### config.mk
export PLATFORM = asap7
export DESIGN_NAME = rx_decoder_1553
export DESIGN_NICKNAME = d
export VERILOG_FILES = /design/src/rtl/pkg_1553.sv /design/src/rtl/sync_detect_1553.sv /design/src/rtl/rx_decoder_1553.sv
export SDC_FILE = /design/constraint.sdc
export NUM_CORES = 1
export LEC_CHECK = 0
export CAP_MARGIN = 20
export CORE_UTILIZATION = 45
export CORNER = BC
export DETAILED_ROUTE_END_ITERATION = 6
export DONT_BUFFER_PORTS = 1
export HOLD_SLACK_MARGIN = 15.0
export SLEW_MARGIN = 40
export SYNTH_ARGS = -nofsm -noshare
export SYNTH_HDL_FRONTEND = slang
export SYNTH_HIERARCHICAL = 1
export SYNTH_MINIMUM_KEEP_SIZE = 0
export SYNTH_SLANG_ARGS = --single-unit
### constraint.sdc
# times in ps, capacitances in fF
create_clock -name clk -period 660 [get_ports clk]
set_clock_uncertainty 15 [all_clocks]
set_input_delay 66 -clock clk [delete_from_list [all_inputs] [get_ports clk]]
set_output_delay 66 -clock clk [all_outputs]
set_load 3 [all_outputs]
### src/rtl/pkg_1553.sv
// rtl/pkg_1553.sv - shared constants and types for the 1553 word receiver
// Purpose: line-level encoding, decode FSM states, sync types and word length
//          shared by sync_detect_1553 and rx_decoder_1553.
// Ports:   none (package).
`timescale 1ns/1ps
package pkg_1553;

  // Line level is packed as {hi, lo}; the mapping never produces 2'b11.
  localparam logic [1:0] LVL_IDLE = 2'b00;
  localparam logic [1:0] LVL_LO   = 2'b01;
  localparam logic [1:0] LVL_HI   = 2'b10;

  localparam logic SYNC_DW  = 1'b0;
  localparam logic SYNC_CSW = 1'b1;

  // 16 data bits plus one parity bit
  localparam int WORD_BITS = 17;

  typedef enum logic [1:0] {
    ST_IDLE = 2'b00,
    ST_DATA = 2'b01,
    ST_DONE = 2'b10
  } state_e;

  function automatic logic [1:0] line_level(input logic p, input logic n);
    return {p & ~n, ~p & n};
  endfunction

endpackage

### src/rtl/sync_detect_1553.sv
// rtl/sync_detect_1553.sv - input synchroniser, line-level history and sync pattern match
// Purpose: brings rx_p/rx_n into clk, keeps the last 3*SPB line levels and
//          flags the first cycle a command/status or data sync is seen.
// Ports:   clk, rst_n       - clock, async active-low reset
//          rx_p, rx_n       - asynchronous transceiver outputs
//          lvl              - newest synchronised line level ({hi, lo})
//          sync_csw/sync_dw - one-cycle pulse on the first cycle of a sync match
`timescale 1ns/1ps
module sync_detect_1553
  import pkg_1553::*;
#(
  parameter int SPB      = 8,
  parameter int SYNC_TOL = 1
) (
  input  logic       clk,
  input  logic       rst_n,
  input  logic       rx_p,
  input  logic       rx_n,
  output logic [1:0] lvl,
  output logic       sync_csw,
  output logic       sync_dw
);

  localparam int SR_LEN = 3 * SPB;
  localparam int HALF   = SR_LEN / 2;

  logic              p_meta_q, p_meta_d, p_sync_q, p_sync_d;
  logic              n_meta_q, n_meta_d, n_sync_q, n_sync_d;
  logic [SR_LEN-1:0] hi_sr_q, hi_sr_d, lo_sr_q, lo_sr_d;
  logic              csw_prev_q, csw_prev_d, dw_prev_q, dw_prev_d;
  logic [1:0]        lvl_now;
  logic              csw_match, dw_match;

  // Bit 0 of the history is the newest sample; the older half (indices
  // HALF..SR_LEN-1) is the first half of the sync. Samples within SYNC_TOL
  // of the sync's start, middle and end are don't-care.
  always_comb begin
    p_meta_d  = rx_p;
    p_sync_d  = p_meta_q;
    n_meta_d  = rx_n;
    n_sync_d  = n_meta_q;
    lvl_now   = line_level(p_sync_q, n_sync_q);
    hi_sr_d   = {hi_sr_q[SR_LEN-2:0], lvl_now[1]};
    lo_sr_d   = {lo_sr_q[SR_LEN-2:0], lvl_now[0]};
    csw_match = 1'b1;
    dw_match  = 1'b1;
    for (int i = 0; i < SR_LEN; i++) begin
      if (i >= SYNC_TOL && i < SR_LEN - SYNC_TOL &&
          (i < HALF - SYNC_TOL || i >= HALF + SYNC_TOL)) begin
        if (i >= HALF) begin
          csw_match = csw_match & hi_sr_q[i];
          dw_match  = dw_match & lo_sr_q[i];
        end else begin
          csw_match = csw_match & lo_sr_q[i];
          dw_match  = dw_match & hi_sr_q[i];
        end
      end
    end
    csw_prev_d = csw_match;
    dw_prev_d  = dw_match;
  end

  // A clean sync matches for several consecutive cycles; report only the first.
  assign sync_csw = csw_match & ~csw_prev_q;
  assign sync_dw  = dw_match & ~dw_prev_q;
  assign lvl      = {hi_sr_q[0], lo_sr_q[0]};

  always_ff @(posedge clk or negedge rst_n) begin
    if (!rst_n) begin
      p_meta_q   <= 1'b0;
      p_sync_q   <= 1'b0;
      n_meta_q   <= 1'b0;
      n_sync_q   <= 1'b0;
      hi_sr_q    <= '0;
      lo_sr_q    <= '0;
      csw_prev_q <= 1'b0;
      dw_prev_q  <= 1'b0;
    end else begin
      p_meta_q   <= p_meta_d;
      p_sync_q   <= p_sync_d;
      n_meta_q   <= n_meta_d;
      n_sync_q   <= n_sync_d;
      hi_sr_q    <= hi_sr_d;
      lo_sr_q    <= lo_sr_d;
      csw_prev_q <= csw_prev_d;
      dw_prev_q  <= dw_prev_d;
    end
  end

endmodule

### src/rtl/rx_decoder_1553.sv
// rtl/rx_decoder_1553.sv - MIL-STD-1553 Manchester-II word receiver, one channel
// Purpose: after a sync, samples each half of 17 bit times, decodes data and
//          odd parity, and presents one word per word time.
// Ports:   clk, rst_n          - sample clock (SPB MHz), async active-low reset
//          rx_p, rx_n          - asynchronous transceiver outputs
//          rx_dword            - decoded word, MSB first received
//          rx_csw / rx_dw      - sync type of the last good word
//          rx_dval             - one-cycle pulse, word outputs valid
//          rx_perr             - odd-parity failure, qualified by rx_dval
//          rx_merr             - one-cycle pulse, Manchester/idle error
//          rx_busy             - word reception in progress
`timescale 1ns/1ps
module rx_decoder_1553
  import pkg_1553::*;
#(
  parameter int SPB      = 8,
  parameter int SYNC_TOL = 1
) (
  input  logic        clk,
  input  logic        rst_n,
  input  logic        rx_p,
  input  logic        rx_n,
  output logic [15:0] rx_dword,
  output logic        rx_csw,
  output logic        rx_dw,
  output logic        rx_dval,
  output logic        rx_perr,
  output logic        rx_merr,
  output logic        rx_busy
);

  localparam int               CNT_W     = $clog2(WORD_BITS * SPB);
  localparam logic [CNT_W-1:0] CNT_LAST  = CNT_W'(WORD_BITS * SPB - 1);
  localparam int               PH_FIRST  = SPB / 4;
  localparam int               PH_SECOND = SPB / 2 + SPB / 4;

  logic [1:0] lvl;
  logic       sync_csw, sync_dw;

  sync_detect_1553 #(
    .SPB      (SPB),
    .SYNC_TOL (SYNC_TOL)
  ) u_sync (
    .clk      (clk),
    .rst_n    (rst_n),
    .rx_p     (rx_p),
    .rx_n     (rx_n),
    .lvl      (lvl),
    .sync_csw (sync_csw),
    .sync_dw  (sync_dw)
  );

  state_e           state_q, state_d;
  logic [CNT_W-1:0] cnt_q, cnt_d;
  logic             first_q, first_d;   // first half of current bit was HI
  logic [15:0]      data_q, data_d;
  logic             par_q, par_d;
  logic             type_q, type_d;
  logic [15:0]      dword_q, dword_d;
  logic             csw_q, csw_d, dw_q, dw_d, perr_q, perr_d;
  logic             dval_q, dval_d, merr_q, merr_d, busy_q, busy_d;
  int               bit_idx, phase;
  logic             bad;

  always_comb begin
    state_d = state_q;
    cnt_d   = cnt_q;
    first_d = first_q;
    data_d  = data_q;
    par_d   = par_q;
    type_d  = type_q;
    dword_d = dword_q;
    csw_d   = csw_q;
    dw_d    = dw_q;
    perr_d  = perr_q;
    dval_d  = 1'b0;
    merr_d  = 1'b0;
    busy_d  = busy_q;
    bit_idx = int'(cnt_q) / SPB;
    phase   = int'(cnt_q) % SPB;
    bad     = 1'b0;
    case (state_q)
      ST_IDLE: begin
        if (sync_csw || sync_dw) begin
          type_d  = sync_csw ? SYNC_CSW : SYNC_DW;
          cnt_d   = '0;
          busy_d  = 1'b1;
          state_d = ST_DATA;
        end
      end
      ST_DATA: begin
        cnt_d = cnt_q + 1'b1;
        if (phase == PH_FIRST) begin
          if (lvl == LVL_IDLE) bad = 1'b1;
          else                 first_d = (lvl == LVL_HI);
        end else if (phase == PH_SECOND) begin
          if (lvl == LVL_IDLE || (lvl == LVL_HI) == first_q) bad = 1'b1;
          else if (bit_idx < WORD_BITS - 1) data_d = {data_q[14:0], first_q};
          else par_d = first_q;
        end
        if (bad) begin
          merr_d  = 1'b1;
          busy_d  = 1'b0;
          state_d = ST_IDLE;
        end else if (cnt_q == CNT_LAST) begin
          // Use the _d values: for small SPB the parity sample lands on the last count.
          dword_d = data_d;
          csw_d   = (type_q == SYNC_CSW);
          dw_d    = (type_q == SYNC_DW);
          perr_d  = ~(^{data_d, par_d});
          dval_d  = 1'b1;
          state_d = ST_DONE;
        end
      end
      ST_DONE: begin
        busy_d  = 1'b0;
        state_d = ST_IDLE;
      end
      default: state_d = ST_IDLE;
    endcase
  end

  always_ff @(posedge clk or negedge rst_n) begin
    if (!rst_n) begin
      state_q <= ST_IDLE;
      cnt_q   <= '0;
      first_q <= 1'b0;
      data_q  <= '0;
      par_q   <= 1'b0;
      type_q  <= 1'b0;
      dword_q <= '0;
      csw_q   <= 1'b0;
      dw_q    <= 1'b0;
      perr_q  <= 1'b0;
      dval_q  <= 1'b0;
      merr_q  <= 1'b0;
      busy_q  <= 1'b0;
    end else begin
      state_q <= state_d;
      cnt_q   <= cnt_d;
      first_q <= first_d;
      data_q  <= data_d;
      par_q   <= par_d;
      type_q  <= type_d;
      dword_q <= dword_d;
      csw_q   <= csw_d;
      dw_q    <= dw_d;
      perr_q  <= perr_d;
      dval_q  <= dval_d;
      merr_q  <= merr_d;
      busy_q  <= busy_d;
    end
  end

  assign rx_dword = dword_q;
  assign rx_csw   = csw_q;
  assign rx_dw    = dw_q;
  assign rx_dval  = dval_q;
  assign rx_perr  = perr_q;
  assign rx_merr  = merr_q;
  assign rx_busy  = busy_q;

endmodule

### asap7_excerpts/config.mk
# Some lines of asap7/config.mk
# A value set with ?= is a default, which the design's own settings replace.
export DONT_USE_CELLS          = *x1p*_ASAP7* *xp*_ASAP7*
export DONT_USE_CELLS          += SDF* ICG*
export MIN_ROUTING_LAYER       ?= M2
export MIN_CLK_ROUTING_LAYER   ?= M4
export MAX_ROUTING_LAYER       ?= M7
### asap7_excerpts/tech.lef
# Some lines of asap7/lef/asap7_tech_1x_201209.lef
LAYER M2
  TYPE ROUTING ;
  DIRECTION HORIZONTAL ;
  WIDTH 0.018 ;
  PITCH 0.045 0.036 ;
END M2
LAYER M3
  TYPE ROUTING ;
  DIRECTION VERTICAL ;
  PITCH 0.036 ;
  WIDTH 0.018 ;
END M3
LAYER M4
  TYPE ROUTING ;
  DIRECTION HORIZONTAL ;
  PITCH 0.048 ;
  WIDTH 0.024 ;
END M4
LAYER M5
  TYPE ROUTING ;
  DIRECTION VERTICAL ;
  PITCH 0.048 ;
  WIDTH 0.024 ;
END M5
LAYER M6
  TYPE ROUTING ;
  DIRECTION HORIZONTAL ;
  PITCH 0.064 ;
  WIDTH 0.032 ;
END M6
LAYER M7
  TYPE ROUTING ;
  DIRECTION VERTICAL ;
  PITCH 0.064 ;
  WIDTH 0.032 ;
  TYPE ROUTING ;
  DIRECTION VERTICAL ;
END M7
# Some lines of asap7/lef/asap7sc7p5t_28_R_1x_220121a.lef
SITE asap7sc7p5t
  CLASS CORE ;
  SIZE 0.054 BY 0.270 ;
END asap7sc7p5t
### asap7_excerpts/setRC.tcl
# Some lines of asap7/setRC.tcl
# kohm/um and fF/um, for estimates until the routed wires are extracted.
set_layer_rc -layer M2 -resistance 4.62311E-02 -capacitance 1.84542E-01
set_layer_rc -layer M3 -resistance 3.63251E-02 -capacitance 1.53955E-01
set_layer_rc -layer M4 -resistance 2.03083E-02 -capacitance 1.89434E-01
set_layer_rc -layer M5 -resistance 1.93005E-02 -capacitance 1.71593E-01
set_layer_rc -layer M6 -resistance 1.18619E-02 -capacitance 1.76146E-01
set_layer_rc -layer M7 -resistance 1.25311E-02 -capacitance 1.47030E-01
set_wire_rc -signal -resistance 3.23151E-02 -capacitance 1.73323E-01
set_wire_rc -clock -resistance 5.13971E-02 -capacitance 1.44549E-01
### asap7_excerpts/cells.lib
/* Parts of the Liberty data used for synthesis and timing (excerpt, values as in the source).
   Cells: for some kinds of gate, the type with the most total area after synthesis of run 1. Some
   cells of the worst setup path after layout of run 1 are included. Some of that path's arcs have
   their delay table, with only the index points near the path's slews and loads. Where several
   tables fit an arc's edges, the slowest sets its delay; tables that set no delay on this path are
   left out. The other tables are samples, cut to their first index points. Units and nominal
   conditions, the same in each file, are given once. Other cells, attributes and tables are
   omitted. */
/* asap7/lib/NLDM/asap7sc7p5t_AO_RVT_FF_nldm_211120.lib.gz */
library (asap7sc7p5t_AO_RVT_FF_nldm_211120) {
  delay_model : table_lookup;
  capacitive_load_unit (1,ff);
  leakage_power_unit : "1pW";
  time_unit : "1ps";
  voltage_unit : "1V";
  input_threshold_pct_fall : 50;
  input_threshold_pct_rise : 50;
  nom_temperature : 0;
  nom_voltage : 0.77;
  output_threshold_pct_fall : 50;
  output_threshold_pct_rise : 50;
  slew_lower_threshold_pct_fall : 10;
  slew_lower_threshold_pct_rise : 10;
  slew_upper_threshold_pct_fall : 90;
  slew_upper_threshold_pct_rise : 90;
  operating_conditions (PVT_0P77V_0C) {
    process : 1;
    temperature : 0;
    voltage : 0.77;
  }
  cell (AO21x1_ASAP7_75t_R) {
    area : 0.08748;
    leakage_power () {
      value : 82.0151;
    }
    pin (Y) {
      direction : output;
      function : "(A1 * A2) + (B)";
    }
    pin (A1) {
      direction : input;
      capacitance : 0.620008;
    }
    pin (A2) {
      direction : input;
      capacitance : 0.634173;
    }
    pin (B) {
      direction : input;
      capacitance : 0.634463;
    }
  }
}
/* asap7/lib/NLDM/asap7sc7p5t_INVBUF_RVT_FF_nldm_220122.lib.gz */
library (asap7sc7p5t_INVBUF_RVT_FF_nldm_211120) {
  lu_table_template (delay_template_7x7_x1) {
    variable_1 : input_net_transition;
    variable_2 : total_output_net_capacitance;
  }
  power_lut_template (power_template_7x7_x1) {
    variable_1 : input_transition_time;
    variable_2 : total_output_net_capacitance;
  }
  cell (INVx1_ASAP7_75t_R) {
    area : 0.04374;
    leakage_power () {
      value : 32.6162;
    }
    pin (Y) {
      direction : output;
      function : "!A";
      internal_power () {
        related_pin : "A";
        rise_power (power_template_7x7_x1) {
          index_1 ("5, 10");
          index_2 ("0.72, 1.44");
          values ( \
            "0.156114, 0.160783", \
            "0.150311, 0.153121" \
          );
        }
      }
    }
    pin (A) {
      direction : input;
      capacitance : 0.683716;
    }
  }
  cell (INVx2_ASAP7_75t_R) {
    area : 0.05832;
    pin (Y) {
      direction : output;
      function : "!A";
      timing () {
        related_pin : "A";
        timing_sense : negative_unate;
        timing_type : combinational;
        cell_fall (delay_template_7x7_x1) {
          index_1 ("40, 80");
          index_2 ("11.52, 23.04");
          values ( \
            "26.9845, 40.8532", \
            "35.3561, 52.8341" \
          );
        }
      }
    }
    pin (A) {
      direction : input;
      capacitance : 1.32045;
    }
  }
}
/* asap7/lib/NLDM/asap7sc7p5t_OA_RVT_FF_nldm_211120.lib.gz */
library (asap7sc7p5t_OA_RVT_FF_nldm_211120) {
  lu_table_template (delay_template_7x7_x1) {
    variable_1 : input_net_transition;
    variable_2 : total_output_net_capacitance;
  }
  cell (OA211x2_ASAP7_75t_R) {
    area : 0.11664;
    leakage_power () {
      value : 109.87;
    }
    pin (Y) {
      direction : output;
      function : "(A1 * B * C) + (A2 * B * C)";
      timing () {
        related_pin : "C";
        timing_sense : positive_unate;
        timing_type : combinational;
        when : "(A1 * A2 * B)";
        cell_fall (delay_template_7x7_x1) {
          index_1 ("40, 80, 160");
          index_2 ("1.44, 2.88");
          values ( \
            "39.046, 41.9706", \
            "51.105, 54.2167", \
            "68.6112, 72.0345" \
          );
        }
      }
    }
    pin (A1) {
      direction : input;
      capacitance : 0.541166;
    }
    pin (A2) {
      direction : input;
      capacitance : 0.570419;
    }
    pin (B) {
      direction : input;
      capacitance : 0.437017;
    }
    pin (C) {
      direction : input;
      capacitance : 0.447261;
    }
  }
}
/* asap7/lib/NLDM/asap7sc7p5t_SIMPLE_RVT_FF_nldm_211120.lib.gz */
library (asap7sc7p5t_SIMPLE_RVT_FF_nldm_250407) {
  lu_table_template (delay_template_7x7) {
    variable_1 : input_net_transition;
    variable_2 : total_output_net_capacitance;
  }
  cell (AND5x1_ASAP7_75t_R) {
    area : 0.11664;
    pin (Y) {
      direction : output;
      function : "(A * B * C * D * E)";
      timing () {
        related_pin : "E";
        timing_sense : positive_unate;
        timing_type : combinational;
        cell_fall (delay_template_7x7) {
          index_1 ("5, 10, 20");
          index_2 ("5.76, 11.52");
          values ( \
            "28.9746, 42.4572", \
            "30.6769, 44.174", \
            "34.0795, 47.5632" \
          );
        }
      }
    }
    pin (A) {
      direction : input;
      capacitance : 0.565781;
    }
    pin (B) {
      direction : input;
      capacitance : 0.521039;
    }
    pin (C) {
      direction : input;
      capacitance : 0.519626;
    }
    pin (D) {
      direction : input;
      capacitance : 0.519304;
    }
    pin (E) {
      direction : input;
      capacitance : 0.560405;
    }
  }
  cell (NAND2x1_ASAP7_75t_R) {
    area : 0.08748;
    cell_leakage_power : 73.0228;
    leakage_power () {
      value : 73.0228;
    }
    pin (Y) {
      direction : output;
      function : "(!A) + (!B)";
    }
    pin (A) {
      direction : input;
      capacitance : 1.07898;
    }
    pin (B) {
      direction : input;
      capacitance : 1.08055;
    }
  }
  cell (NAND2x2_ASAP7_75t_R) {
    area : 0.1458;
    pin (Y) {
      direction : output;
      function : "(!A) + (!B)";
      timing () {
        related_pin : "B";
        timing_sense : negative_unate;
        timing_type : combinational;
        cell_rise (delay_template_7x7) {
          index_1 ("20, 40");
          index_2 ("11.52, 23.04");
          values ( \
            "25.23, 40.6147", \
            "32.1045, 47.5638" \
          );
        }
      }
    }
    pin (A) {
      direction : input;
      capacitance : 2.09909;
    }
    pin (B) {
      direction : input;
      capacitance : 2.22176;
    }
  }
  cell (NOR2x1_ASAP7_75t_R) {
    area : 0.08748;
    pin (Y) {
      direction : output;
      function : "(!A * !B)";
      timing () {
        related_pin : "A";
        timing_sense : negative_unate;
        timing_type : combinational;
        cell_fall (delay_template_7x7) {
          index_1 ("40, 80");
          index_2 ("1.44, 2.88");
          values ( \
            "16.8677, 21.8466", \
            "21.9238, 28.4973" \
          );
        }
      }
    }
    pin (A) {
      direction : input;
      capacitance : 1.08944;
    }
    pin (B) {
      direction : input;
      capacitance : 1.10419;
    }
  }
}
/* asap7/lib/NLDM/asap7sc7p5t_SEQ_RVT_FF_nldm_220123.lib */
library (asap7sc7p5t_SEQ_RVT_FF_nldm_220123) {
  lu_table_template (delay_template_7x7) {
    variable_1 : input_net_transition;
    variable_2 : total_output_net_capacitance;
  }
  power_lut_template (passive_power_template_7x1) {
    variable_1 : input_transition_time;
  }
  cell (DFFASRHQNx1_ASAP7_75t_R) {
    area : 0.37908;
    leakage_power () {
      value : 190.671;
    }
    pin (QN) {
      direction : output;
      function : "IQN";
      timing () {
        related_pin : "CLK";
        timing_sense : non_unate;
        timing_type : rising_edge;
        cell_rise (delay_template_7x7) {
          index_1 ("10, 20, 40");
          index_2 ("5.76, 11.52, 23.04");
          values ( \
            "57.5094, 74.0094, 104.727", \
            "60.2201, 76.7139, 107.432", \
            "64.1477, 80.6348, 111.372" \
          );
        }
      }
    }
    pin (CLK) {
      direction : input;
      capacitance : 0.503152;
      internal_power () {
        when : "(!D * !RESETN * !SETN * !QN)";
        rise_power (passive_power_template_7x1) {
          index_1 ("5, 10, 20");
          values ( \
            "0.3345, 0.32966, 0.324972" \
          );
        }
      }
    }
    pin (D) {
      direction : input;
      capacitance : 0.623429;
    }
    pin (RESETN) {
      direction : input;
      capacitance : 0.802909;
    }
    pin (SETN) {
      direction : input;
      capacitance : 1.16446;
    }
    ff (IQN,IQNN) {
      clear : "!SETN";
      clocked_on : "CLK";
      next_state : "!D";
      preset : "!RESETN";
    }
  }
}
; After elaboration in Yosys (flattened, before gate mapping)
; Cells that the tools add are included.
[word_totals]
regBits = 103
latchBits = 0
mem_bits_rw = 0
romBits = 0
in_bits = 4
out_inout_bits = 22
elab_cells = 126
memories = 0
[classes]
add_sub_neg = 1
mul = 0
div_mod_pow = 0
order_cmp = 1
eq_ne = 10
shifts = 0
muxes = 30
bitwise = 50
reduce_logical = 13
[ops]
columns = operator, n
row1 = $mux 16, 5
row2 = $and 1x1->1, 42
row3 = $mux 1, 18
row4 = $reduce_xor 17->1, 1
row5 = $pmux 8 s2, 1
row6 = $reduce_and 3->1, 3
row7 = $add 8x1->8 const B, 1
row8 = $eq 8x8->1 const B, 1
row9 = $mux 8, 1
row10 = $not 1->1, 8
row11 = $mux 2, 3
row12 = $reduce_and 2->1, 3
row13 = $lt 5x5->1 const B, 1
row14 = $eq 2x2->1 const B, 2
row15 = $logic_not 2->1, 2
row16 = $ne 2x2->1 const B, 2
row17 = $pmux 2 s2, 1
row18 = $eq 3x2->1 const B, 1
row19 = $eq 3x3->1 const B, 1
row20 = $ne 3x3->1 const B, 1
row21 = $pmux 1 s3, 1
row22 = $reduce_bool 3->1, 1
row23 = $eq 2x1->1 const B, 1
row24 = $logic_or 1x1->1, 2
row25 = 2 further kinds, 2

; Longest topological paths before layout
; Gate-level depths: netlist of run 1.
[logic_depth]
ltp_word = 23
ltp_mapped = 11
ltp_nobuf = 9

; Hierarchy
; The synthesis of run 1 kept the hierarchy.
[by_module_without_submodules]
columns = module, n_inst, cells_per_inst, area_per_inst_um2, seq_area_each_um2
row1 = rx_decoder_1553, 1, 303, 43.157, 19.333
row2 = sync_detect_1553, 1, 122, 23.940, 19.712

; Worst setup path before layout of run 1
; No wires, ideal clock.
[synth_path]
path_kind = register to register
start = register u_sync.lo_sr_q[0]
end = register perr_q (netlist: rx_perr)
setup_time_ps = 15.0
arrival_ps = 216.6
slack_ps = 413.4
path_stages_with_launch = 12
path_buffers = 2
synth_period_minus_slack_ps = 246.6
cell_sequence = DFFASRHQNx1 -> INVx1 -> BUFx2 -> INVx2 -> AND3x1 -> BUFx2 -> OAI21x1 -> OR3x1 -> OA211x2 -> XNOR2x1 -> XNOR2x1 -> AOI21x1
[synth_via]
elab_chain_len = 9
[synth_lines]
columns = element, line
row1 = start: declaration, sync_detect_1553.sv:29  ; logic [SR_LEN-1:0] hi_sr_q, hi_sr_d, lo_sr_q, lo_sr_d;
row2 = start signal: assignment, sync_detect_1553.sv:84  ; lo_sr_q <= lo_sr_d;
row3 = $eq 2x2->1, rx_decoder_1553.sv:97  ; if (lvl == LVL_IDLE || (lvl == LVL_HI) == first_q) bad = 1'b1;
row4 = $eq 1x1->1, rx_decoder_1553.sv:97
row5 = $logic_or 1x1->1, rx_decoder_1553.sv:97
row6 = $mux 1 / $mux 16 (equally long branches), rx_decoder_1553.sv:97
row7 = $mux 1 / $mux 16 (equally long branches), rx_decoder_1553.sv:96  ; end else if (phase == PH_SECOND) begin
row8 = $mux 1 / $mux 16 (equally long branches), rx_decoder_1553.sv:93  ; if (phase == PH_FIRST) begin
row9 = $mux 1 / $mux 16 (equally long branches), rx_decoder_1553.sv:82  ; case (state_q)
row10 = $reduce_xor 17->1 / $not 1->1 (equally long branches), -
row11 = $not 1->1 / $reduce_and 3->1 (equally long branches), -
row12 = end signal: assignment, rx_decoder_1553.sv:148  ; perr_q <= perr_d;
row13 = end: declaration, rx_decoder_1553.sv:60  ; logic csw_q, csw_d, dw_q, dw_d, perr_q, perr_d;
; Parallel ways exist; a longest one is shown, timed or not. The select of a mux whose other input is x is not followed.
; A chain may end at the register's enable or synchronous reset.

; Worst setup path after layout of run 1
[layout_path]
start = register cnt_q[0]
end = register dword_q[3] (netlist: rx_dword[3])
[layout_via]
elab_chain_len = 6
[layout_lines]
columns = element, line
row1 = start: declaration, rx_decoder_1553.sv:54  ; logic [CNT_W-1:0] cnt_q, cnt_d;
row2 = start signal: assignment, rx_decoder_1553.sv:140  ; cnt_q <= cnt_d;
row3 = $eq 3x2->1, rx_decoder_1553.sv:96
row4 = $mux 1, rx_decoder_1553.sv:96
row5 = $mux 1, rx_decoder_1553.sv:93
row6 = $mux 1, rx_decoder_1553.sv:82
row7 = $not 1->1 (no line), -
row8 = $reduce_and 3->1 (no line), -
row9 = end signal: assignment, rx_decoder_1553.sv:145  ; dword_q <= dword_d;
row10 = end: declaration, rx_decoder_1553.sv:59  ; logic [15:0] dword_q, dword_d;
; Parallel ways exist; a longest one is shown, timed or not. The select of a mux whose other input is x is not followed.

; The excerpt's cells in the synthesized netlist of run 1
[synth_cells_by_type]
columns = cell_type, n, area_um2
row1 = DFFASRHQNx1, 103, 39.045
row2 = INVx1, 95, 4.155
row3 = OA211x2, 19, 2.216
row4 = AO21x1, 25, 2.187
row5 = NAND2x1, 23, 2.012
row6 = NOR2x1, 10, 0.875
row7 = INVx2, 3, 0.175
row8 = NAND2x2, 1, 0.146
row9 = AND5x1, 1, 0.117
row10 = other types (29), 145, 16.169
row11 = all cells, 425, 67.097

; Slew, load and delay along the final worst setup path of run 1
; Extracted parasitics: loads include the wires, and delays are computed at the effective capacitance, not at the whole load.
[layout_path_start]
path_kind = register to register
launch_clock_arrival_ps = 48.2
[layout_path_arcs]
columns = cell_type, pins, edge_in_out, input_wire_delay_ps, input_slew_ps, load_cap_fF, cell_delay_ps
row1 = DFFASRHQNx1, CLK->QN, rise->rise, 0.0, 20.8, 8.67, 68.4
row2 = NOR2x1, A->Y, rise->fall, 0.6, 62.5, 2.29, 23.1
row3 = AND3x1, C->Y, fall->fall, 0.1, 26.7, 1.91, 20.4
row4 = AND5x1, E->Y, fall->fall, 0.1, 12.5, 4.24, 27.7
row5 = NAND2x2, B->Y, fall->rise, 0.5, 25.1, 18.69, 32.7
row6 = INVx2, A->Y, rise->fall, 9.6, 78.6, 13.73, 36.9
row7 = OA211x2, C->Y, fall->fall, 3.9, 54.9, 1.10, 42.8
row8 = AO21x1, B->Y, fall->fall, 0.2, 11.0, 0.76, 16.4
[layout_capture]
arrival_ps = 331.8
t_required_ps = 691.1
slack_ps = 359.3

==> impl_metrics.toml, run 1 <==
[global_route]
first_global_vias = 3521
grt_start_max_net_pins = 104
grt_first_pass_wirelength_mm = 1.64
grt_overflow = 0
grt_use_total_pct = 6.47

[drt]
vias_per_cell = 6.16
drt_pass1_iterations = 4
ant_nets = 0
drc = 0
wl_per_cell_um = 1.60
drt-initial-drc-count = 113
drt-total-wl_um = 985
routed-via-count = 3800

[cells_and_area]
syn_to_final_growth_pct = 11.2
finalInstanceArea_um2 = 74.6
nNetsFinal = 529
antenna_cells = 0
drive_gt1_share_pct = 18.3
layout_common_cells = "DFFASRHQNx1, TIEHIx1, INVx1"

[critical_path]
reg2reg_slack_ps = 359
critPathArrivalTime_ps = 332
cp.required_ps = 691
end_kind = "flop"
cpPeakStageDelay_ps = 68
startpoint_type = "flop"
timing.rr.end = "rx_dword[3]"
reg2reg_depth = 7
reg2reg_from = "cnt_q[0]"
crit_path_max_fanout = 21
critical_path_class = "reg2reg"
critPathTopFamily = "simple AND/OR/NAND/NOR gates"
critPathBufInv = 1
crit_chain = "NOR2x1 > AND3x1 > AND5x1 > NAND2x2 > INVx2 > OA211x2 > AO21x1"
worst_path_max_delay_cell = "DFFASRHQNx1"

[synthesis]
synth_area_per_cell_um2 = 0.158
yosysWarnings = 33
synth_ff_type = "DFFASRHQNx1"
synth_cells = 425
async_reset_ff_share_pct = 100
ys_seq_area_share_pct = 58.2
ys_top_cells_by_area = "DFFASRHQNx1, INVx1, OA211x2, AO21x1, NAND2x1"
yosysUniqueCellTypes = 38
synth_top_area_share_pct = 58.2
yosys.area.top_type = "DFFASRHQNx1"
synth.ff_latch_count = 103
syn_area_um2 = 67.1

[job]
drv_cap = 0

[worst_hold_path]
hold_depth = 1
min-delay-start = "u_sync/hi_sr_q[12]"
hp-class = "reg2reg"
min_to = "u_sync/hi_sr_q[13]"

[sta]
min_period_over_period_pct = 45.6
drv_slew = 0
setup_viol = 0
fmax_ghz = 3.33
rsz0062_at_grt = "false"
fin_crit_ps = 301
fin_ws_ps = 359
hold_violations = 0
maxSlewHeadroom_pct = 39.0
worstMarginPinSlew_ps = 195
final.setup.tns_ps = 0

[placed_design]
place_area_um2 = 72.0
hpwl_um = 675
port-buffer-count = 0
gp_congestion = 0.539
pre_cts_ws_ps = 342

[clocking]
cts_tree = "built"
root_buffer = "BUFx4"
htreeDepth = 3
hold_buffers = 9
post-cts-setup-buffers = 0
clkSlewWorstSetupHoldPaths_ps = 21
clk_path_buf_depth = 2
cts_inserted_buffers = 9
clk_latency_ps = 49
cts.sinks = 103

[floorplanning]
start_util_pct = 46.5
placementRows = 44
dieHeight_um = 14.2
die_area_um2 = 202
core_um2 = 144
die_w_um = 14.2
ios = 26

[power_and_ir_drop]
vdd_ir_drop_max_v = 0.00110
power_density_mw_per_mm2 = 3890
leakagePower_nw = 31.8

[run_status]
outcome = "completed"
==> Yosys cell counts (2+ instances only) <==
library cell / count
XNOR2x1: 7
AO21x2: 3
DFFASRHQNx1: 103
NOR2x1: 10
AOI21x1: 16
OR4x2: 2
AO21x1: 25
NOR3x1: 2
OR3x1: 6
OA21x2: 12
OAI22x1: 4
OR5x1: 3
XNOR2x2: 11
OR4x1: 10
INVx1: 95
NAND2x1: 23
TIEHIx1: 2
INVx2: 3
AND2x2: 9
BUFx3: 5
BUFx2: 14
OR2x2: 2
OAI21x1: 3
AND3x1: 17
BUFx6f: 4
OA211x2: 19
XOR2x2: 3
OA22x2: 2
==> cell families (layout without fill, tap and decap cells) <==
| logic type | count (synthesis) | after routing | share of synthesized area, % |
|---|---|---|---|
| xor gates and xnor gates | 21 | 21 | 5.17 |
| and+or+nand+nor | 89 | 89 | 12.5 |
| buffers and inverters | 122 | 125 | 9.65 |
| DFF | 103 | 103 | 58.2 |
| other | 2 | 103 | 0.130 |
| AOI/OAI and AO/OA | 88 | 88 | 14.3 |
==> worst register-to-register path: stages, from the launching register on <==
cell and delay, ps:
DFFASRHQNx1 68, NOR2x1 24, AND3x1 21, AND5x1 28, NAND2x2 33, INVx2 46, OA211x2 47, AO21x1 17
==> report_power, final <==
group	internal, W	total, W	switching (W)
sequential	0.000150	0.000153	0.00000309
clock	0.0000441	0.000122	0.0000777
combinational	0.00000242	0.0000152	0.0000128
==> metrics by stage <==
| stage | std cells | hold WS, ps | utilization [%] | power, W |
|---|---|---|---|---|
| floorplan | 526 | 15.8 | - | 0.000167 |
| global placement | 591 | 15.9 | 49.9 | 0.000167 |
| detailed placement | 591 | 16.4 | 49.9 | 0.000167 |
| CTS | 615 | 15.1 | 51.5 | 0.000294 |
| global route | 617 | 16.4 | 51.7 | 0.000302 |
| finish | 617 | 14.6 | 51.7 | 0.000290 |
==> layer usage <==
metal,vias up,global-route usage (%),wire length [um],part of all wire (%)
M3,148,13.1,492,50
M6,0,0,0,0
M5,0,2.47,30,3.0
M7,-,0,0,0
M1,1425,-,-,-
M2,2202,14.2,390,40
M4,25,1.92,71,7.2
==> registers in the layout, indices dropped and copies added, names as in the netlist, 2 cells and up <==
register        cells
data_q             16
u_sync/lo_sr_q     23
state_q             2
cnt_q               8
u_sync/hi_sr_q     23
rx_dword           16
==> how the worst max path moves through the flow <==
stage	from	endpoint	slack, ps	cells past startpoint
6_report	cnt_q[0]	rx_dword[3]	359	7
5_1_grt	state_q[0]	rx_dword[3]	346	6
4_1_cts	cnt_q[1]	rx_perr	338	8
3_5_place_dp	cnt_q[1]	rx_perr	342	8
3_3_place_gp	cnt_q[1]	rx_perr	345	8
2_1_floorplan	u_sync/lo_sr_q[0]	rx_perr	413	11
==> area by class of cell <==
class | instances | area, um^2
repair buffers | 11 | 1.05
fillers | 756 | 69.8
clock buffers | 10 | 1.09
tie cells | 103 | 4.51
flip-flops and latches | 103 | 39.0
well taps | 88 | 2.57
multi-input cells | 198 | 21.5
clock inverters | 5 | 0.408
inverters | 99 | 4.43
No activity file was read; power rests on OpenSTA's default activity.
==> run 2, diff against run 1 <==
Settings changed: ABC_AREA set to 1.
Clock period 660 ps to 310 ps, I/O delays scaled along.
==> run 2 against run 1 <==
Critical path depth up 6. Global-route usage down 0.28 points. Clock power up 130%. Sequential power up 120%. Register-to-register slack worse by 340 ps. First-iteration DRC count down 42%. Worst setup slack worse by 340 ps. Worst hold slack better by 0.51 ps. Clock-buffer cell count up 1. Sequential share of layout area down 6.1 points. Utilization up 0.28 points. Synthesized area up 11%. Critical path type unchanged. Largest cell class unchanged.
==> impl_metrics.toml, run 2 <==
[drt]
drc = 0
wl_per_cell_um = 1.44
ant_nets = 0
vias_per_cell = 5.71
routed-via-count = 4165
drt-initial-drc-count = 66
drt-total-wl_mm = 1.05
drt_pass1_iterations = 3

[sta]
drv_slew = 0
fin_crit_ps = 296
final.setup.tns_ps = 0
maxSlewHeadroom_pct = 31.1
min_period_over_period_pct = 95.4
fmax_ghz = 3.38
rsz0062_at_grt = "false"
worstMarginPinSlew_ps = 220
setup_viol = 0
hold_ws_ps = 15.1
hold_violations = 0

[cells_and_area]
biggestRegsByFlops = "u_sync/hi_sr_q x23, u_sync/lo_sr_q x23"
layout_commonest_cell = "INVx1"
syn_to_final_growth_pct = 13.6
drive_gt1_share_pct = 16.8
nNetsFinal = 635
layout_common_cells = "INVx1, DFFASRHQNx1, TIEHIx1"
num-fill-cells = 862
seq_area_um2 = 39.0
antenna_cells = 0
multi_input_area_um2 = 28.2

[synthesis]
synth.ff_latch_count = 103
yosysUniqueCellTypes = 34
synth_cells = 504
yosys.area.top_type = "DFFASRHQNx1"
ys_top_cells_by_count = "INVx1, DFFASRHQNx1, NOR2x1"
yosysWarnings = 33
synth_ff_type = "DFFASRHQNx1"
synth_area_per_cell_um2 = 0.147
async_reset_ff_share_pct = 100
yosysMostFrequentCell = "INVx1"
synth_top_area_share_pct = 52.5
syn_area_um2 = 74.3
ys_top_cells_by_area = "DFFASRHQNx1, NOR2x1, INVx1, AO21x1, OAI21x1"
ys_seq_area_share_pct = 52.5

[clocking]
clk_path_buf_depth = 2
clk_latency_ps = 51
clkSlewWorstSetupHoldPaths_ps = 23
htreeDepth = 3
cts_tree = "built"
cts_inserted_buffers = 9
root_buffer = "BUFx4"
cts.sinks = 103

[run_status]
outcome = "completed"

[power_and_ir_drop]
power_w = 0.000652
power_density_mw_per_mm2 = 7730
power_frac_comb_pct = 6.1
p_clk_share_pct = 43.3
vdd_ir_drop_max_v = 0.00295
switching_power_w = 0.000220
switching_share_pct = 33.7
seqPwrFrac_pct = 50.6
intPower_w = 0.000432
leakagePower_nw = 37.8

[floorplanning]
core_um2 = 162
start_util_pct = 45.8
die_area_um2 = 221
ios = 26
dieHeight_um = 14.9
placementRows = 47
die_w_um = 14.9

[global_route]
first_global_vias = 4069
grt_start_max_net_pins = 104
grt_overflow = 0
grt_use_total_pct = 6.19
grt_first_pass_wirelength_mm = 1.82

[critical_path]
critPathArrivalTime_ps = 317
crit_path_max_fanout = 7
critical_path_class = "reg2reg"
end_kind = "flop"
cp.required_ps = 331
startpoint_type = "flop"

[worst_hold_path]
hp-class = "reg2reg"

[placed_design]
port-buffer-count = 0
hpwl_um = 737
gp_congestion = 0.546

[job]
drv_cap = 0
==> run 2: cell types whose count changed after synthesis, moves of 12 or more <==
cell and delta:
NOR2x2 +13, INVx1 +12, AO21x1 +28, OA211x2 -19, OAI21x1 +18, NOR2x1 +73
==> run 2: metrics by stage <==
stage          instance area (um^2)  setup slack [ps]  instances  util [%]
6_report                       84.4              14.3        730      52.0
4_1_cts                        83.7              5.01        722      51.5
2_1_floorplan                  78.7              27.7        605         -
3_3_place_gp                   80.3              12.5        689      49.4
3_5_place_dp                   80.3              9.29        689      49.4
5_1_grt                        84.4              3.98        730      52.0
==> run 2: path summary, 6_finish.rpt <==
| path | from | end | slack [ps] | cells after the start |
|---|---|---|---|---|
| worst max-delay path | cnt_q[1] | rx_perr | 14 | 13 |
| worst min-delay path | u_sync/p_meta_q | u_sync/p_sync_q | 15 | 1 |
| worst max register to register | cnt_q[1] | rx_perr | 14 | 13 |
| worst min register to register | u_sync/p_meta_q | u_sync/p_sync_q | 15 | 1 |
| max in group asynchronous | rst_n | state_q[0] | 189 | 5 |
| min in group asynchronous | rst_n | rx_dword[9] | 20 | 5 |
==> run 2: critical path: stages (launching register included) <==
cell         delay (ps)
DFFASRHQNx1          51
INVx1                14
NAND2x1              19
NOR2x2               20
NAND2x2              22
INVx2                17
NAND2x1              14
OAI21x1              14
XOR2x2               28
XOR2x2               20
XNOR2x1              19
INVx2                 8
AOI21x1               8
AOI21x1               9
==> run 2: per-layer routing <==
metal,vias to the layer above,global-route usage (%),wire length (um)
M1,1648,-,-
M2,2375,14.0,434
M3,113,12.6,540
M4,29,1.73,52
M5,0,1.91,23
M6,0,0,0
M7,-,0,0
==> run 2: cells by family (layout without fill, tap and decap cells) <==
group	Yosys count	in the layout	synth area share, %
buffers and inverters	130	161	9.38
AO/OA/AOI/OAI	91	91	12.1
XOR/XNOR	16	16	3.57
other	2	103	0.118
AND/OR/NAND/NOR	162	162	22.3
flip-flops	103	103	52.5
==> run 2: cell type report <==
class,count,share of cell area (%)
flip-flops and latches,103,46.3
multi-input cells,269,33.4
inverters,113,6.03
tie cells,103,5.34
repair buffers,32,3.40
well taps,94,3.25
clock buffers,11,1.38
clock inverters,5,0.898
==> run 2: timing repair <==
action,CTS,global route
endpoints found under the hold margin,105,0
hold buffers,17,0
setup endpoints to repair,0,1
setup buffers,0,8
==> run 2: power by group through the flow <==
stage          clock network, W  registers (W)  logic (W)
5_1_grt                0.000300       0.000331  0.0000428
3_3_place_gp                  0       0.000340  0.0000238
2_1_floorplan                 0       0.000339  0.0000230
4_1_cts                0.000288       0.000330  0.0000393
3_5_place_dp                  0       0.000340  0.0000240
6_report               0.000283       0.000330  0.0000395
==> run 3, diff against run 2 <==
Settings changed: CTS_BUF_LIST set to BUFx8_ASAP7_75t_R.
==> run 3 against run 2 <==
First-iteration DRC count down 3.0%. Total power grew 9.7%. Die area stayed put. Largest power group is now the clock network.
==> impl_metrics.toml, run 3 (synthesis gave the netlist of run 2 again) <==
[run_status]
outcome = "completed"

[cells_and_area]
nNetsFinal = 632
seq_area_um2 = 39.0
layout_common_cells = "INVx1, DFFASRHQNx1, TIEHIx1"
layout_commonest_cell = "INVx1"
multi_input_area_um2 = 28.2
antenna_cells = 0
drive_gt1_share_pct = 16.3
finalInstanceArea_um2 = 84.8
syn_to_final_growth_pct = 14.1
fin_cells = 727
num-fill-cells = 864
biggestRegsByFlops = "u_sync/hi_sr_q x23, u_sync/lo_sr_q x23"

[global_route]
grt_first_pass_wirelength_mm = 1.82
grt_use_total_pct = 6.17
grt_start_max_net_pins = 104
grt_overflow = 0
first_global_vias = 4060

[sta]
fin_ws_ps = 15.3
drv_slew = 0
final.setup.tns_ps = 0
hold_violations = 0
fin_crit_ps = 295
worstMarginPinSlew_ps = 214
maxSlewHeadroom_pct = 33.0
setup_viol = 0
fmax_ghz = 3.39
rsz0062_at_grt = "false"
min_period_over_period_pct = 95.1

[drt]
wl_per_cell_um = 1.44
ant_nets = 0
m2_length_um = 437
wl_m4_um = 49
vias_per_cell = 5.74
drc = 0
m3_length_um = 537
drt-initial-drc-count = 64
routed-via-count = 4175
drt_pass1_iterations = 2
drt-total-wl_mm = 1.05

[clocking]
clkSlewWorstSetupHoldPaths_ps = 16
clk_path_buf_depth = 2
clk_latency_ps = 43
root_buffer = "BUFx8"
cts.sinks = 103
cts_inserted_buffers = 9
htreeDepth = 3
cts_tree = "built"

[placed_design]
gp_congestion = 0.546
place_area_um2 = 80.3
hpwl_um = 737
placed_cells = 689
pre_cts_ws_ps = 9.29
port-buffer-count = 0

[floorplanning]
placementRows = 47
core_um2 = 162
die_w_um = 14.9
ios = 26
die_area_um2 = 221
dieHeight_um = 14.9
start_util_pct = 45.8

[worst_hold_path]
min_to = "u_sync/p_sync_q"
hold_depth = 1
hp-class = "reg2reg"
min-delay-start = "u_sync/p_meta_q"

[power_and_ir_drop]
vdd_ir_drop_max_v = 0.00339
power_w = 0.000715
power_density_mw_per_mm2 = 8440
leakagePower_nw = 38.3

[critical_path]
cp.required_ps = 323
reg2reg_depth = 13
critPathArrivalTime_ps = 308
end_kind = "flop"
critical_path_class = "reg2reg"
startpoint_type = "flop"
timing.rr.end = "rx_perr"
crit_path_max_fanout = 7
reg2reg_slack_ps = 15
reg2reg_from = "cnt_q[1]"

[job]
drv_cap = 0
-- run 3: cell type report --
class / instances / area share, %
Clock inverter: 6 / 0.946
Sequential cell: 103 / 46.0
Clock buffer: 10 / 2.06
Tap cell: 94 / 3.23
Timing Repair Buffer: 29 / 3.13
Inverter: 113 / 6.00
Tie cell: 103 / 5.31
Multi-Input combinational cell: 269 / 33.3
-- run 3: repair_timing --
item	in CTS	in global routing
setup buffers	0	8
endpoints found under the hold margin	105	0
hold buffers	14	0
endpoints found under the setup margin	0	1
-- run 3: stage by stage --
step / util, % / hold slack, ps
2_1_floorplan: - / -0.903
3_3_place_gp: 49.4 / 5.53
3_5_place_dp: 49.4 / 6.08
4_1_cts: 51.8 / 15.8
5_1_grt: 52.2 / 15.5
6_report: 52.2 / 15.5
-- run 3: where the power goes --
part	internal (W)	leakage [nW]	switching (W)	total (W)
combinational	0.00000838	25.5	0.0000302	0.0000387
clock	0.000161	1.98	0.000183	0.000345
sequential	0.000322	10.8	0.0000101	0.000332
total	0.000491	38.3	0.000224	0.000715
-- run 3: per-layer routing --
layer	up-vias	global-route usage [%]	part of all wire [%]
M2	2380	14.0	42
M3	121	12.6	51
M6	0	0	0
M7	-	0	0
M4	32	1.76	4.7
M1	1642	-	-
M5	0	1.85	2.4
-- run 3: worst max-delay path, stage by stage (launching register included) --
cell and delay (ps):
DFFASRHQNx1 50, INVx1 14, NAND2x1 19, NOR2x2 20, NAND2x2 22, INVx2 17
NAND2x1 14, OAI21x1 14, XOR2x2 28, XOR2x2 20, XNOR2x1 19, INVx2 8
AOI21x1 8, AOI21x1 9
-- run 3: worst max-delay path by stage --
stage	from	end	slack, ps
2_1_floorplan	u_sync/lo_sr_q[0]	rx_perr	28
3_3_place_gp	cnt_q[1]	rx_perr	13
3_5_place_dp	cnt_q[1]	rx_perr	9
4_1_cts	cnt_q[1]	rx_perr	6
5_1_grt	cnt_q[1]	rx_perr	5
6_report	cnt_q[1]	rx_perr	15
